File: config.mk
export PLATFORM = ihp-sg13g2
export DESIGN_NAME = mul_div_seq
export DESIGN_NICKNAME = d
export VERILOG_FILES = /design/src/rtl/mul_div_seq.sv
export SDC_FILE = /design/constraint.sdc
export NUM_CORES = 1
export LEC_CHECK = 0
export BUFFER_PORTS_ARGS = -buffer_cell sg13g2_buf_4
export CORE_MARGIN = 20
export CORE_UTILIZATION = 50
export DETAILED_ROUTE_END_ITERATION = 6
export HOLD_SLACK_MARGIN = 0.12
export PLACE_DENSITY = 0.72
export REMOVE_ABC_BUFFERS = 1
export SYNTH_ARGS = -nofsm -noshare
export SYNTH_HDL_FRONTEND = slang
export SYNTH_SLANG_ARGS = --single-unit
File: constraint.sdc
create_clock -name clk -period 2.85 [get_ports clk]
set_input_delay 0.285 -clock clk [delete_from_list [all_inputs] [get_ports clk]]
set_output_delay 0.285 -clock clk [all_outputs]
set_load 0.02 [all_outputs]
File: src/rtl/mul_div_seq.sv
// rtl/mul_div_seq.sv - HI/LO sequencer: shared multiplier capture and 32-step signed restoring divider
module mul_div_seq #(
  parameter int MUL_WAIT = 1
) (
  input  logic        clk,
  input  logic        clr,
  input  logic        start,
  input  logic        op,
  input  logic [31:0] a,
  input  logic [31:0] b,
  output logic [31:0] mul_a,
  output logic [31:0] mul_b,
  input  logic [31:0] mul_hi,
  input  logic [31:0] mul_lo,
  output logic        busy,
  output logic        done,
  output logic [31:0] hi,
  output logic [31:0] lo,
  output logic        div_by_zero
);

  typedef enum logic [2:0] {
    S_IDLE, S_MUL, S_DIV_INIT, S_DIV_RUN, S_DIV_FIX, S_DONE
  } state_t;

  state_t      state_q, state_d;
  logic [31:0] a_q, a_d, b_q, b_d;
  logic [31:0] hi_q, hi_d, lo_q, lo_d;
  logic        dbz_q, dbz_d;
  logic [4:0]  cnt_q, cnt_d;
  logic [32:0] rem_q, rem_d;
  logic [31:0] quo_q, quo_d, dvs_q, dvs_d;
  logic        qneg_q, qneg_d, rneg_q, rneg_d;

  logic [33:0] shift_w;
  logic        ge_w;

  // quo_q starts as |dividend| and shifts its bits out MSB-first while quotient bits shift in
  assign shift_w = {rem_q, quo_q[31]};
  assign ge_w    = (shift_w >= {2'b00, dvs_q});

  always_comb begin
    state_d = state_q;
    a_d     = a_q;
    b_d     = b_q;
    hi_d    = hi_q;
    lo_d    = lo_q;
    dbz_d   = dbz_q;
    cnt_d   = cnt_q;
    rem_d   = rem_q;
    quo_d   = quo_q;
    dvs_d   = dvs_q;
    qneg_d  = qneg_q;
    rneg_d  = rneg_q;
    case (state_q)
      S_IDLE: begin
        if (start) begin
          a_d     = a;
          b_d     = b;
          dbz_d   = 1'b0;
          cnt_d   = 5'd0;
          state_d = op ? S_DIV_INIT : S_MUL;
        end
      end
      S_MUL: begin
        if (cnt_q == 5'(MUL_WAIT - 1)) begin
          hi_d    = mul_hi;
          lo_d    = mul_lo;
          state_d = S_DONE;
        end else begin
          cnt_d = cnt_q + 5'd1;
        end
      end
      S_DIV_INIT: begin
        if (b_q == 32'd0) begin
          hi_d    = a_q;
          lo_d    = 32'hFFFF_FFFF;
          dbz_d   = 1'b1;
          state_d = S_DONE;
        end else begin
          quo_d   = a_q[31] ? (~a_q + 32'd1) : a_q;
          dvs_d   = b_q[31] ? (~b_q + 32'd1) : b_q;
          qneg_d  = a_q[31] ^ b_q[31];
          rneg_d  = a_q[31];
          rem_d   = 33'd0;
          cnt_d   = 5'd0;
          state_d = S_DIV_RUN;
        end
      end
      S_DIV_RUN: begin
        rem_d = ge_w ? 33'(shift_w - {2'b00, dvs_q}) : shift_w[32:0];
        quo_d = {quo_q[30:0], ge_w};
        cnt_d = cnt_q + 5'd1;
        if (cnt_q == 5'd31) state_d = S_DIV_FIX;
      end
      S_DIV_FIX: begin
        lo_d    = qneg_q ? (~quo_q + 32'd1) : quo_q;
        hi_d    = rneg_q ? (~rem_q[31:0] + 32'd1) : rem_q[31:0];
        state_d = S_DONE;
      end
      S_DONE:  state_d = S_IDLE;
      default: state_d = S_IDLE;
    endcase
  end

  always_ff @(posedge clk) begin
    if (clr) begin
      state_q <= S_IDLE;
      a_q     <= 32'd0;
      b_q     <= 32'd0;
      hi_q    <= 32'd0;
      lo_q    <= 32'd0;
      dbz_q   <= 1'b0;
      cnt_q   <= 5'd0;
      rem_q   <= 33'd0;
      quo_q   <= 32'd0;
      dvs_q   <= 32'd0;
      qneg_q  <= 1'b0;
      rneg_q  <= 1'b0;
    end else begin
      state_q <= state_d;
      a_q     <= a_d;
      b_q     <= b_d;
      hi_q    <= hi_d;
      lo_q    <= lo_d;
      dbz_q   <= dbz_d;
      cnt_q   <= cnt_d;
      rem_q   <= rem_d;
      quo_q   <= quo_d;
      dvs_q   <= dvs_d;
      qneg_q  <= qneg_d;
      rneg_q  <= rneg_d;
    end
  end

  assign mul_a       = a_q;
  assign mul_b       = b_q;
  assign busy        = (state_q != S_IDLE);
  assign done        = (state_q == S_DONE);
  assign hi          = hi_q;
  assign lo          = lo_q;
  assign div_by_zero = dbz_q;

endmodule

=== Word level (Yosys, flattened, before mapping) ===
Cells that the tools add are included.
Widths: inputs -> output; s select.

* Input port bits: 132
* Output and inout port bits: 131
* Word-level logic and storage cells: 80
* Register bits after elaboration: 236

* Mux-type cells: 28
* Equal/unequal tests: 12
* Reductions and logical operators: 15
* Bitwise gates (word level): 6
* $add $sub $neg: 6
* Order comparisons: 1

{| class="wikitable"
|+ Operators by type and width
! operator !! number
|-
| $mux 32 || 9
|-
| $pmux 32 s3 || 2
|-
| $add 32x1->32 const B || 4
|-
| $not 32->32 || 4
|-
| $mux 33 || 2
|-
| $pmux 33 s2 || 1
|-
| $pmux 32 s2 || 1
|-
| $ge 34x32->1 || 1
|-
| $sub 33x32->33 || 1
|-
| $logic_not 32->1 || 1
|-
| $pmux 5 s4 || 1
|-
| $mux 5 || 3
|-
| $pmux 3 s5 || 1
|-
| $mux 3 || 4
|-
| $ne 2x2->1 const B || 6
|-
| $reduce_and 3->1 || 3
|-
| $eq 3x2->1 const B || 2
|-
| $eq 3x3->1 const B || 2
|-
| $reduce_and 2->1 || 3
|-
| $reduce_bool 3->1 || 2
|-
| $add 5x1->5 const B || 1
|-
| $eq 5x5->1 const B || 1
|-
| $logic_not 5->1 || 1
|-
| $reduce_and 4->1 || 1
|-
| 9 further kinds || 11
|}

=== Depth between registers and ports, before layout ===
Gate-level depths: netlist (run 1).

* Depth in word-level cells: 5
* Depth in mapped cells: 20
* Depth with buffers taken out: 13

=== Worst setup path after synthesis (run 1) ===
OpenSTA, ideal clock, no wires.

* Kind: register to register
* From: register a_q[0], in the netlist mul_a[0]
* To: register quo_q[29]
* Buffers on the path: 7
* Slack: 0.291 ns
* Arrival: 2.437 ns
* Period minus slack after synthesis: 2.559 ns
* Stages on the path, launching flop included: 21
* Required time: 2.727 ns
* Setup time: 0.123 ns
* Cell sequence: dfrbpq_1 > buf_4 > or4_1 > buf_4 > nor4_2 > and4_1 > buf_2 > and4_1 > buf_2 > and4_1 > buf_8 > nand3b_1 > or4_1 > buf_2 > or3_1 > buf_4 > o21ai_1 > xor2_1 > a221oi_1 > a21oi_1 > nor2_1

* Word-level cells in the longest chain between the ends: 5

{| class="wikitable"
|+ Ends and longest elaborated chain
! item !! RTL line !! RTL
|-
| start: declaration || 27 || <nowiki>logic [31:0] a_q, a_d, b_q, b_d;</nowiki>
|-
| start signal: assignment || 109 || <nowiki>a_q <= 32'd0;</nowiki>
|-
| start signal: assignment || 122 || <nowiki>a_q <= a_d;</nowiki>
|-
| $not 32->32 || 81 || <nowiki>quo_d = a_q[31] ? (~a_q + 32'd1) : a_q;</nowiki>
|-
| $add 32x1->32 || 81 ||
|-
| $mux 32 || 81 ||
|-
| $mux 32 || 75 || <nowiki>if (b_q == 32'd0) begin</nowiki>
|-
| $pmux 32 s2 || 55 || <nowiki>case (state_q)</nowiki>
|-
| end signal: assignment || 129 || <nowiki>quo_q <= quo_d;</nowiki>
|-
| end: declaration || 32 || <nowiki>logic [31:0] quo_q, quo_d, dvs_q, dvs_d;</nowiki>
|}

No other way between the ends. The select of a mux whose other input is x is not followed.
A chain may end at the register's enable or synchronous reset.

=== Worst setup path in the final report (run 1) ===
* From: register rem_q[0]
* To: register rem_q[21]

* Word-level cells in the longest chain between the ends: 3
* Elaborated cells on any way between the ends: 4
* Classes of those cells: add/sub: 1; order compare: 1; mux: 2

{| class="wikitable"
|+ Ends and longest elaborated chain
! item !! RTL line !! RTL
|-
| start: declaration || 31 || <nowiki>logic [32:0] rem_q, rem_d;</nowiki>
|-
| start signal: assignment || 128 || <nowiki>rem_q <= rem_d;</nowiki>
|-
| $sub 33x32->33 or $ge 34x32->1 (tied branches) || 91, 40 ||
|-
| $mux 33 * || 91 || <nowiki>rem_d = ge_w ? 33'(shift_w - {2'b00, dvs_q}) : shift_w[32:0];</nowiki>
|-
| $pmux 33 s2 * || 55 ||
|}

Every way passes the cells marked *; elsewhere a longest branch is shown, timed or not.

==> results of run 1 <==
[final timing paths]
check,end,slack [ns]
worst max-delay path,rem_q[21]$_SDFFE_PP0P_,0.17
worst max register to register,rem_q[21]$_SDFFE_PP0P_,0.17
worst min register to register,rem_q[32]$_SDFFE_PP0P_,0.29
worst min-delay path,mul_b[25]$_SDFFE_PP0P_,0.15
[through the flow]
| stage | cell area (um2) | std cells |
|---|---|---|
| 6_report | 35300 | 2581 |
| 5_1_grt | 35300 | 2581 |
| 4_1_cts | 35100 | 2566 |
| 3_5_place_dp | 33400 | 2524 |
| 3_3_place_gp | 33400 | 2524 |
| 2_1_floorplan | 28100 | 2068 |
[final cells by class]
cell class,count,area (um2)
fillers,3100,22100
flip-flops and latches,236,11600
tie cells,236,1710
inverters,96,528
multi-input cells,1500,14300
clock inverters,1,10.9
clock buffers,41,1660
repair buffers,471,5460
[per-layer routing]
layer / vias to the layer above / part of all wire (%)
Metal3: 362 / 43
Metal1: 7795 / -
Metal2: 6626 / 53
Metal5: - / 0.0062
Metal4: 2 / 3.7
[state kept, by name, summed over array words and instances, names as in the netlist]
name and flops:
cnt_q 5, div_by_zero 1, dvs_q 32, hi 32, lo 32, mul_a 32
mul_b 32, qneg_q 1, quo_q 32, rem_q 33, rneg_q 1, state_q 3
[power breakdown]
group / switching, W / total (W) / internal [W]
combinational: 0.00379 / 0.00657 / 0.00277
clock: 0.00100 / 0.00287 / 0.00186
sequential: 0.000602 / 0.00634 / 0.00574
total: 0.00540 / 0.0158 / 0.0104
[worst min-delay path: stages]
cell     delay [ns]
buf_4          0.06
nand2_1        0.03
a21oi_1        0.05
[timing repair]
item / 4_1_cts / 5_1_grt
setup buffers: 0 / 6
hold buffers: 0 / 9
hold endpoints to repair: 0 / 9
setup endpoints to repair: 0 / 78
[cells by family after synthesis]
kind of cell | Yosys count
AOI/OAI and AO/OA | 473
xor gates and xnor gates | 173
buffers and inverters | 386
DFF | 236
muxes | 2
other | 1
and+or+nand+nor | 852
[layout by cell type, fill, tap and decap left out, types with 16 or more instances in the layout]
cell type  netlist  layout
a221oi_1        51      51
or2_1           25      25
o21ai_1        176     176
a21oi_1        194     194
buf_4           30     263
buf_16           3      32
xor2_1          84      84
nand3_1         29      29
nand2b_1        37      37
and2_1          17      17
nand4_1         16      16
a22oi_1         36      36
nor2_1         240     240
or4_1           21      21
tiehi            1     236
nor3_1          58      58
buf_1          204     189
inv_1           95      95
dfrbpq_1       236     236
nor2b_1         34      34
nand2_1        329     329
xnor2_1         89      89
==> results.py, run 1 <==
metrics = {
    "outcome": {
        "status": "finished, final reports clean",
    },
    "synthesis": {
        "synth_comb_area_leader": "simple AND/OR/NAND/NOR gates",
        "netlist_top_cells_count": "329 x nand2_1, 240 x nor2_1, 236 x dfrbpq_1, 204 x buf_1, 194 x a21oi_1",
        "synth_compound_area_share_pct": 16.1,
        "postSynthAreaPerCell_um2": 13.7,
        "ys_types": 38,
        "synth_ff_type": "dfrbpq_1",
        "synth_top_cell_by_area": "dfrbpq_1",
        "yosysTopAreaCellShare_pct": 39.7,
        "yosysMostFrequentCell": "nand2_1",
        "synthSimpleGateAreaFrac_pct": 24.3,
        "syn-cell-area_mm2": 0.0291,
        "ys_seq_elements": 236,
        "synth_area_leaders": "dfrbpq_1 40%, nand2_1 8.2%, a21oi_1 6.0%",
        "yosysWarnings": 1,
        "seq_area_frac_synth_pct": 39.7,
        "syn_inst": 2123,
        "muxShareOfSynthArea_pct": 0.125,
        "synth_xor_area_share_pct": 8.63,
    },
    "die": {
        "die_y_um": 281,
        "nWellTaps": 0,
        "initial_core_util_pct": 50.7,
        "die_area_mm2": 0.0791,
        "ios": 263,
        "core.rowCount": 63,
        "coreArea_mm2": 0.0574,
        "fp.dieW_um": 281,
    },
    "worst_setup_path": {
        "crit_family": "compound AO/OA/AOI/OAI gates",
        "cpMostUsedCell": "a221oi_1",
        "critical_path_class": "reg2reg",
        "crit_buf_inv": 2,
        "cp_slowest_cell": "a221oi_1",
        "r2r_cells": 15,
        "r2r_start": "rem_q[0]$_SDFFE_PP0P_",
        "critPathLaunch": "rem_q[0]$_SDFFE_PP0P_",
        "max_stage_delay_ns": 0.28,
        "critPathLaunchType": "flip-flop",
        "crit_cells": 15,
        "worstPathArrival_ns": 2.86,
        "cp_max_fo": 7,
        "endpoint_kind": "flip-flop",
        "cp_data_required_time_ns": 3.03,
        "crit_chain": "nand2b_1 > a221oi_1 > o21ai_1 > a221oi_1 > o21ai_1 > a21oi_2 > or4_1 > nand4_1 > nor4_2 > nor3_1 > buf_8 > buf_1 > nand3b_1 > a221oi_1 > or3_1",
    },
    "power_and_ir_drop": {
        "power_density_mw_per_mm2": 447,
        "ir_drop_v": 0.00889,
        "p_leak_nw": 1580,
        "p_total_w": 0.0158,
    },
    "timing": {
        "setup_violations": 0,
        "max_slew_margin_pct": 82.9,
        "skew_ns": 0.0124,
        "hold_viol_final": 0,
        "drv_fanout": 0,
        "timing.setup.tns_ns": 0,
        "layout_setup_ws_ns": 0.169,
        "clock.fmax_ghz": 0.373,
        "worstMarginPinSlew_ns": 0.430,
        "hold_slack_ns": 0.152,
        "final-max-slew-violation-count": 0,
        "fin_crit_sh_pct": 94.1,
        "fin_crit_ns": 2.68,
    },
    "global_route": {
        "grt_pass1_wl_mm": 98.6,
        "grt_max_degree": 9,
        "metal2_usage_pct": 26.4,
        "grt_pass1_vias": 14300,
        "grtUsageTotal_pct": 10.4,
        "grt.busiest_layer": "Metal2",
        "grt_remaining_overflow": 0,
        "grt.metal4_usage_pct": 0.233,
        "antenna_found_initial": 0,
        "metal3_usage_pct": 16.1,
    },
    "clocking": {
        "ctsHtreeMaxLevel": 3,
        "cts_sinks": 236,
        "clock_path_buffers": 3,
        "clk_pin_slew_ns": 0.03,
        "cts_tree": "built",
        "cts_root_buffer": "buf_8",
        "clock_latency_ns": 0.30,
        "cts_resized": 0,
        "cts_buffers": 39,
    },
    "detailed_routing": {
        "dr_wl_metal3_mm": 27.7,
        "drt-total-wl_mm": 64.5,
        "antenna_left": 0,
        "post_drt_wl_per_cell_um": 25.0,
        "wl_metal2_mm": 34.4,
        "drt_iter0_drc": 922,
        "wl_metal4_mm": 2.41,
        "num_vias": 14800,
        "firstDrtPassIters": 5,
        "via_per_inst": 5.73,
        "drcViolationCount": 0,
    },
    "worst_hold_path": {
        "timing.hold.worst.start": "b[25]",
        "min_path_cells": 3,
        "min_path_type": "in2reg",
    },
    "final_layout": {
        "insertedDiodeCount": 0,
        "area_delta_synth_final_pct": 21.1,
        "nNetsFinal": 2712,
        "final_core_util_pct": 61.4,
        "drive_gt1_share_pct": 12.9,
    },
    "placed_design": {
        "globalplace.congestion": 0.579,
        "io_buffer_count": 262,
        "dp_slack_ns": 0.170,
        "dpl.hpwl_mm": 52.7,
    },
    "flow_run": {
        "cap_violations": 0,
    },
}
No activity file was read; power rests on OpenSTA's default activity.
==> inputs of run 2 (changes only) <==
--- a/config.mk
+++ b/config.mk
@@ -10,7 +10,7 @@
 export CORE_UTILIZATION = 50
 export DETAILED_ROUTE_END_ITERATION = 6
 export HOLD_SLACK_MARGIN = 0.12
-export PLACE_DENSITY = 0.72
+export PLACE_DENSITY = 0.71
 export REMOVE_ABC_BUFFERS = 1
 export SYNTH_ARGS = -nofsm -noshare
 export SYNTH_HDL_FRONTEND = slang
==> run 2 against run 1 <==
Largest cell class unchanged. Highest routed layer is now Metal4. Critical endpoint is now lo[31]$_SDFFE_PP0P_. Final cell count about the same. Combinational power is 0.8% higher. First-iteration DRC count decreased by 13%.
==> results.py, run 2 (synthesis gave the netlist of run 1 again) <==
metrics = {
    "detailed_routing": {
        "post_drt_wl_per_cell_um": 24.9,
        "drt-total-wl_mm": 64.1,
        "num_vias": 14700,
        "drt_iter0_drc": 806,
        "antenna_left": 0,
        "via_per_inst": 5.72,
        "drcViolationCount": 0,
        "firstDrtPassIters": 5,
    },
    "die": {
        "core.rowCount": 63,
        "die_y_um": 281,
        "fp.dieW_um": 281,
        "nWellTaps": 0,
        "die_area_mm2": 0.0791,
        "ios": 263,
        "coreArea_mm2": 0.0574,
        "initial_core_util_pct": 50.7,
    },
    "clocking": {
        "clk_pin_slew_ns": 0.03,
        "clock_path_buffers": 3,
        "clock_latency_ns": 0.30,
        "cts_root_buffer": "buf_8",
        "cts_tree": "built",
        "cts_buffers": 39,
        "ctsHtreeMaxLevel": 3,
        "cts_sinks": 236,
    },
    "worst_setup_path": {
        "critPathLaunchType": "flip-flop",
        "rrSetupSlack_ns": 0.19,
        "critical_path_class": "reg2reg",
        "worstPathArrival_ns": 2.82,
        "r2r_cells": 14,
        "cp_max_fo": 6,
        "cp_data_required_time_ns": 3.01,
        "endpoint_kind": "flip-flop",
    },
    "global_route": {
        "grt_max_degree": 9,
        "grtUsageTotal_pct": 10.3,
        "grt_pass1_wl_mm": 97.7,
        "grt_pass1_vias": 14200,
        "grt_remaining_overflow": 0,
        "antenna_found_initial": 0,
    },
    "worst_hold_path": {
        "min_path_cells": 3,
        "min_path_type": "in2reg",
    },
    "final_layout": {
        "area_delta_synth_final_pct": 21.1,
        "mostFrequentLayoutCell": "nand2_1",
        "finalNonFillerCells": 2580,
        "largest_reg_flops": 33,
        "drive_gt1_share_pct": 13.1,
        "insertedDiodeCount": 0,
        "largest-register": "rem_q",
        "nNetsFinal": 2711,
        "layout_common_cells": "329 x nand2_1, 265 x buf_4, 240 x nor2_1",
    },
    "timing": {
        "drv_fanout": 0,
        "setup_violations": 0,
        "fin_crit_ns": 2.66,
        "final-max-slew-violation-count": 0,
        "hold_viol_final": 0,
        "clock.fmax_ghz": 0.376,
        "max_slew_margin_pct": 87.2,
        "layout_setup_ws_ns": 0.192,
        "fin_crit_sh_pct": 93.3,
        "skew_ns": 0.0117,
        "timing.setup.tns_ns": 0,
        "worstMarginPinSlew_ns": 0.322,
    },
    "placed_design": {
        "globalplace.congestion": 0.584,
        "placedCellCount": 2518,
        "dpl.hpwl_mm": 52.3,
        "dp_slack_ns": 0.0400,
        "io_buffer_count": 262,
    },
    "power_and_ir_drop": {
        "ir_drop_v": 0.0120,
        "p_leak_nw": 1580,
        "power_density_mw_per_mm2": 449,
    },
    "outcome": {
        "status": "finished, final reports clean",
    },
    "flow_run": {
        "cap_violations": 0,
    },
}
[run 2: layout make-up]
| cell class | instances | area (um2) |
|---|---|---|
| fill | 3082 | 22100 |
| clock inverter | 1 | 10.9 |
| clock buffer | 41 | 1660 |
| timing repair buffer | 470 | 5460 |
| inverter | 96 | 528 |
| sequential | 236 | 11600 |
| tie | 236 | 1710 |
| multi-input combinational | 1500 | 14300 |
[run 2: power breakdown]
part | total (W) | switching (W) | internal [W]
registers | 0.00634 | 0.000598 | 0.00574
clock network | 0.00287 | 0.00101 | 0.00186
logic | 0.00662 | 0.00382 | 0.00281
[run 2: per-layer routing]
metal   GRT usage [%]  vias to the layer above  wire [um]
Metal1              -                     7798          -
Metal2           25.7                     6644      33600
Metal5              0                        -          0
Metal4         0.0705                        0       2020
Metal3           16.4                      307      28600
[run 2: final timing paths]
kind | start | end
setup / recovery | quo_q[0]$_SDFFE_PP0P_ | lo[31]$_SDFFE_PP0P_
hold / removal | a[6] | mul_a[6]$_SDFFE_PP0P_
setup reg to reg | quo_q[0]$_SDFFE_PP0P_ | lo[31]$_SDFFE_PP0P_
hold reg to reg | rem_q[32]$_SDFFE_PP0P_ | rem_q[32]$_SDFFE_PP0P_
[run 2: what timing repair did]
action / CTS / global route
endpoints found under the setup margin: 0 / 88
endpoints found under the hold margin: 0 / 7
gates resized for setup: 0 / 3
hold buffers: 0 / 7
setup buffers: 0 / 13
[run 2: per-stage QoR]
stage | util (%) | hold slack (ns) | cell area [um2] | total power (W)
2_1_floorplan | - | 0.263 | 28100 | 0.0105
3_3_place_gp | 58.2 | 0.277 | 33400 | 0.0127
3_5_place_dp | 58.2 | 0.289 | 33400 | 0.0129
4_1_cts | 61.1 | 0.122 | 35000 | 0.0158
5_1_grt | 61.5 | 0.121 | 35300 | 0.0168
6_report | 61.5 | 0.158 | 35300 | 0.0158
[run 2: critical path, cell delays in order (launching register included)]
cell and delay (ns):
dfrbpq_1 0.24, or4_1 0.29, nor4_2 0.28, nand4_1 0.15
buf_2 0.13, or4_1 0.24, or4_1 0.23, or3_1 0.21
or3_1 0.20, nor3_2 0.09, nor2b_1 0.12, nand2b_1 0.09
xnor2_1 0.10, nor2_1 0.06, nor4_2 0.11
==> inputs of run 3 (changes only) <==
--- a/config.mk
+++ b/config.mk
@@ -5,12 +5,12 @@
 export SDC_FILE = /design/constraint.sdc
 export NUM_CORES = 1
 export LEC_CHECK = 0
-export BUFFER_PORTS_ARGS = -buffer_cell sg13g2_buf_4
 export CORE_MARGIN = 20
 export CORE_UTILIZATION = 50
 export DETAILED_ROUTE_END_ITERATION = 6
+export DONT_BUFFER_PORTS = 1
 export HOLD_SLACK_MARGIN = 0.12
-export PLACE_DENSITY = 0.71
+export PLACE_DENSITY = 0.66
 export REMOVE_ABC_BUFFERS = 1
 export SYNTH_ARGS = -nofsm -noshare
 export SYNTH_HDL_FRONTEND = slang
==> run 3 against run 2 <==
Global-route usage fell by 0.21 points. Sequential power grew 5.8%. Register-to-register slack hardly changed. Critical path type unchanged. Critical path depth increased by 2. Fmax fell by 0.16%. Final area fell by 8.7%. Flip-flop and latch count stayed put. Final cell count down 8.8%. Combinational power decreased by 17%. Worst setup slack worse by 0.0043 ns.
==> results.py, run 3 (synthesis gave the netlist of run 1 again) <==
metrics = {
    "die": {
        "nWellTaps": 0,
        "die_y_um": 281,
        "fp.dieW_um": 281,
        "coreArea_mm2": 0.0574,
        "core.rowCount": 63,
        "ios": 263,
        "die_area_mm2": 0.0791,
        "initial_core_util_pct": 50.7,
    },
    "final_layout": {
        "layout_common_cells": "329 x nand2_1, 240 x nor2_1, 236 x dfrbpq_1, 236 x tiehi, 193 x a21oi_1",
        "finalNonFillerCells": 2354,
        "largest_reg_flops": 33,
        "largest-register": "rem_q",
        "fill_cells": 3211,
        "mostFrequentLayoutCell": "nand2_1",
        "drive_gt1_share_pct": 3.23,
        "nNetsFinal": 2485,
        "insertedDiodeCount": 0,
        "area_delta_synth_final_pct": 10.6,
    },
    "global_route": {
        "grt_pass1_vias": 13600,
        "grt_remaining_overflow": 0,
        "grtUsageTotal_pct": 10.1,
        "grt_pass1_wl_mm": 95.1,
        "grt_max_degree": 206,
        "antenna_found_initial": 0,
    },
    "worst_hold_path": {
        "timing.hold.worst.start": "clr",
        "min_path_cells": 1,
        "min_path_type": "in2reg",
        "min_to": "mul_b[5]$_SDFFE_PP0P_",
    },
    "timing": {
        "layout_setup_ws_ns": 0.187,
        "fin_crit_sh_pct": 93.4,
        "rsz0062_at_grt": "yes",
        "skew_ns": 0.0142,
        "fin_crit_ns": 2.66,
        "hold_slack_ns": 0.0743,
        "setup_violations": 0,
        "max_slew_margin_pct": 82.9,
        "hold_viol_final": 0,
        "clock.fmax_ghz": 0.376,
        "final-max-slew-violation-count": 0,
        "drv_fanout": 0,
        "timing.setup.tns_ns": 0,
        "worstMarginPinSlew_ns": 0.429,
    },
    "placed_design": {
        "dpl.hpwl_mm": 48.8,
        "globalplace.congestion": 0.574,
        "placedCellCount": 2238,
        "io_buffer_count": 0,
        "dp_slack_ns": 0.112,
    },
    "detailed_routing": {
        "drt_iter0_drc": 925,
        "drcViolationCount": 0,
        "firstDrtPassIters": 5,
        "wl_metal2_mm": 32.7,
        "dr_wl_metal3_mm": 27.4,
        "antenna_left": 0,
        "drt-total-wl_mm": 62.4,
        "num_vias": 14000,
        "dr.max_layer_used": "Metal4",
        "via_per_inst": 5.94,
        "wl_metal4_mm": 2.29,
        "post_drt_wl_per_cell_um": 26.5,
    },
    "power_and_ir_drop": {
        "ir_drop_v": 0.0119,
        "power_frac_clock_pct": 19.1,
        "intPower_w": 0.00980,
        "comb_power_share_pct": 36.4,
        "switchingPower_w": 0.00527,
        "p_leak_nw": 1720,
        "power_density_mw_per_mm2": 468,
        "p_sw_share_pct": 35.0,
        "seqPwrFrac_pct": 44.5,
    },
    "worst_setup_path": {
        "crit_family": "compound AO/OA/AOI/OAI gates",
        "r2r_start": "rem_q[0]$_SDFFE_PP0P_",
        "max_stage_delay_ns": 0.27,
        "cp_slowest_cell": "dfrbpq_1",
        "crit_chain": "nand2b_1 > a221oi_1 > o21ai_1 > a221oi_1 > buf_2 > o21ai_1 > a21oi_2 > or4_1 > nand4_1 > nor4_2 > nor3_1 > buf_2 > buf_1 > nand3b_1 > a221oi_1 > or3_1",
        "cp_data_required_time_ns": 3.02,
        "cp_max_fo": 8,
        "rrSetupSlack_ns": 0.19,
        "r2r_cells": 16,
        "endpoint_kind": "flip-flop",
        "worstPathArrival_ns": 2.84,
        "cpMostUsedCell": "a221oi_1",
        "critical_path_class": "reg2reg",
        "critPathLaunchType": "flip-flop",
        "crit_buf_inv": 3,
        "reg2reg_to": "rem_q[21]$_SDFFE_PP0P_",
    },
    "clocking": {
        "cts_buffers": 39,
        "ctsHtreeMaxLevel": 3,
        "cts_root_buffer": "buf_8",
        "clock_path_buffers": 3,
        "cts_sinks": 236,
        "clock_latency_ns": 0.30,
        "clk_pin_slew_ns": 0.03,
        "cts_tree": "built",
    },
    "flow_run": {
        "cap_violations": 0,
    },
    "outcome": {
        "status": "finished, final reports clean",
    },
}
-- run 3: changes by cell type in the layout (fill, tap and decap cells not counted) --
cell | before | now
a21oi_1 | 194 | 193
dlygate4sd3_1 | 7 | 65
a21oi_2 | 4 | 5
and4_1 | 4 | 5
buf_1 | 187 | 163
and4_2 | 1 | 0
buf_4 | 265 | 1
dfrbpq_1 | 235 | 236
dfrbpq_2 | 1 | 0
buf_2 | 8 | 15
buf_8 | 12 | 9
-- run 3: worst max-delay path by stage --
stage | from | slack [ns] | end | cells past startpoint
3_5_place_dp | rem_q[0]$_SDFFE_PP0P_ | 0.11 | rem_q[21]$_SDFFE_PP0P_ | 15
5_1_grt | rem_q[0]$_SDFFE_PP0P_ | -0.04 | rem_q[21]$_SDFFE_PP0P_ | 16
3_3_place_gp | mul_a[0]$_SDFFE_PP0P_ | 0.16 | quo_q[31]$_SDFFE_PP0P_ | 12
2_1_floorplan | state_q[2]$_SDFFE_PP0P_ | -0.67 | hi[22]$_SDFFE_PP0P_ | 6
4_1_cts | rem_q[0]$_SDFFE_PP0P_ | 0.08 | rem_q[21]$_SDFFE_PP0P_ | 15
6_report | rem_q[0]$_SDFFE_PP0P_ | 0.19 | rem_q[21]$_SDFFE_PP0P_ | 16
-- run 3: layout make-up --
cell class                      count  area (um2)  share of cell area (%)
Multi-Input combinational cell   1500       14300                    44.5
Clock inverter                      1        10.9                  0.0338
Timing Repair Buffer              244        2400                    7.44
Sequential cell                   236       11600                    35.9
Clock buffer                       41        1660                    5.17
Tie cell                          236        1710                    5.32
Inverter                           96         528                    1.64
-- run 3: routing by layer --
layer   vias to the layer above  global-route usage (%)
Metal1                     7345                       -
Metal5                        -                       0
Metal3                      322                    15.8
Metal4                        0                   0.190
Metal2                     6318                    25.4
-- run 3: power by group through the flow --
stage / sequential [W] / combinational (W) / clock, W
3_3_place_gp: 0.00676 / 0.00518 / 0
3_5_place_dp: 0.00678 / 0.00531 / 0
5_1_grt: 0.00682 / 0.00612 / 0.00304
2_1_floorplan: 0.00656 / 0.00394 / 0
6_report: 0.00671 / 0.00548 / 0.00288
4_1_cts: 0.00674 / 0.00539 / 0.00293
-- run 3: per-stage QoR --
| step | instance area, um2 | util [%] | power (W) |
|---|---|---|---|
| after floorplan | 28100 | - | 0.0105 |
| after global placement | 29400 | 51.2 | 0.0119 |
| after detailed placement | 29400 | 51.2 | 0.0121 |
| after CTS | 32100 | 56.0 | 0.0151 |
| after global routing | 32200 | 56.1 | 0.0160 |
| final | 32200 | 56.1 | 0.0151 |
-- run 3: repair_timing --
action	4_1_cts	5_1_grt
setup buffers	0	9
hold buffers	65	0
hold endpoints to repair	65	0
endpoints found under the setup margin	0	58
resized for setup	0	1
-- run 3: worst reg2reg max path, delay by kind of cell, from the launching register on --
family / cells / stage delay (ns)
AOI/OAI and AO/OA: 6 / 0.96
buffers and inverters: 3 / 0.36
DFF: 1 / 0.27
and+or+nand+nor: 7 / 0.95
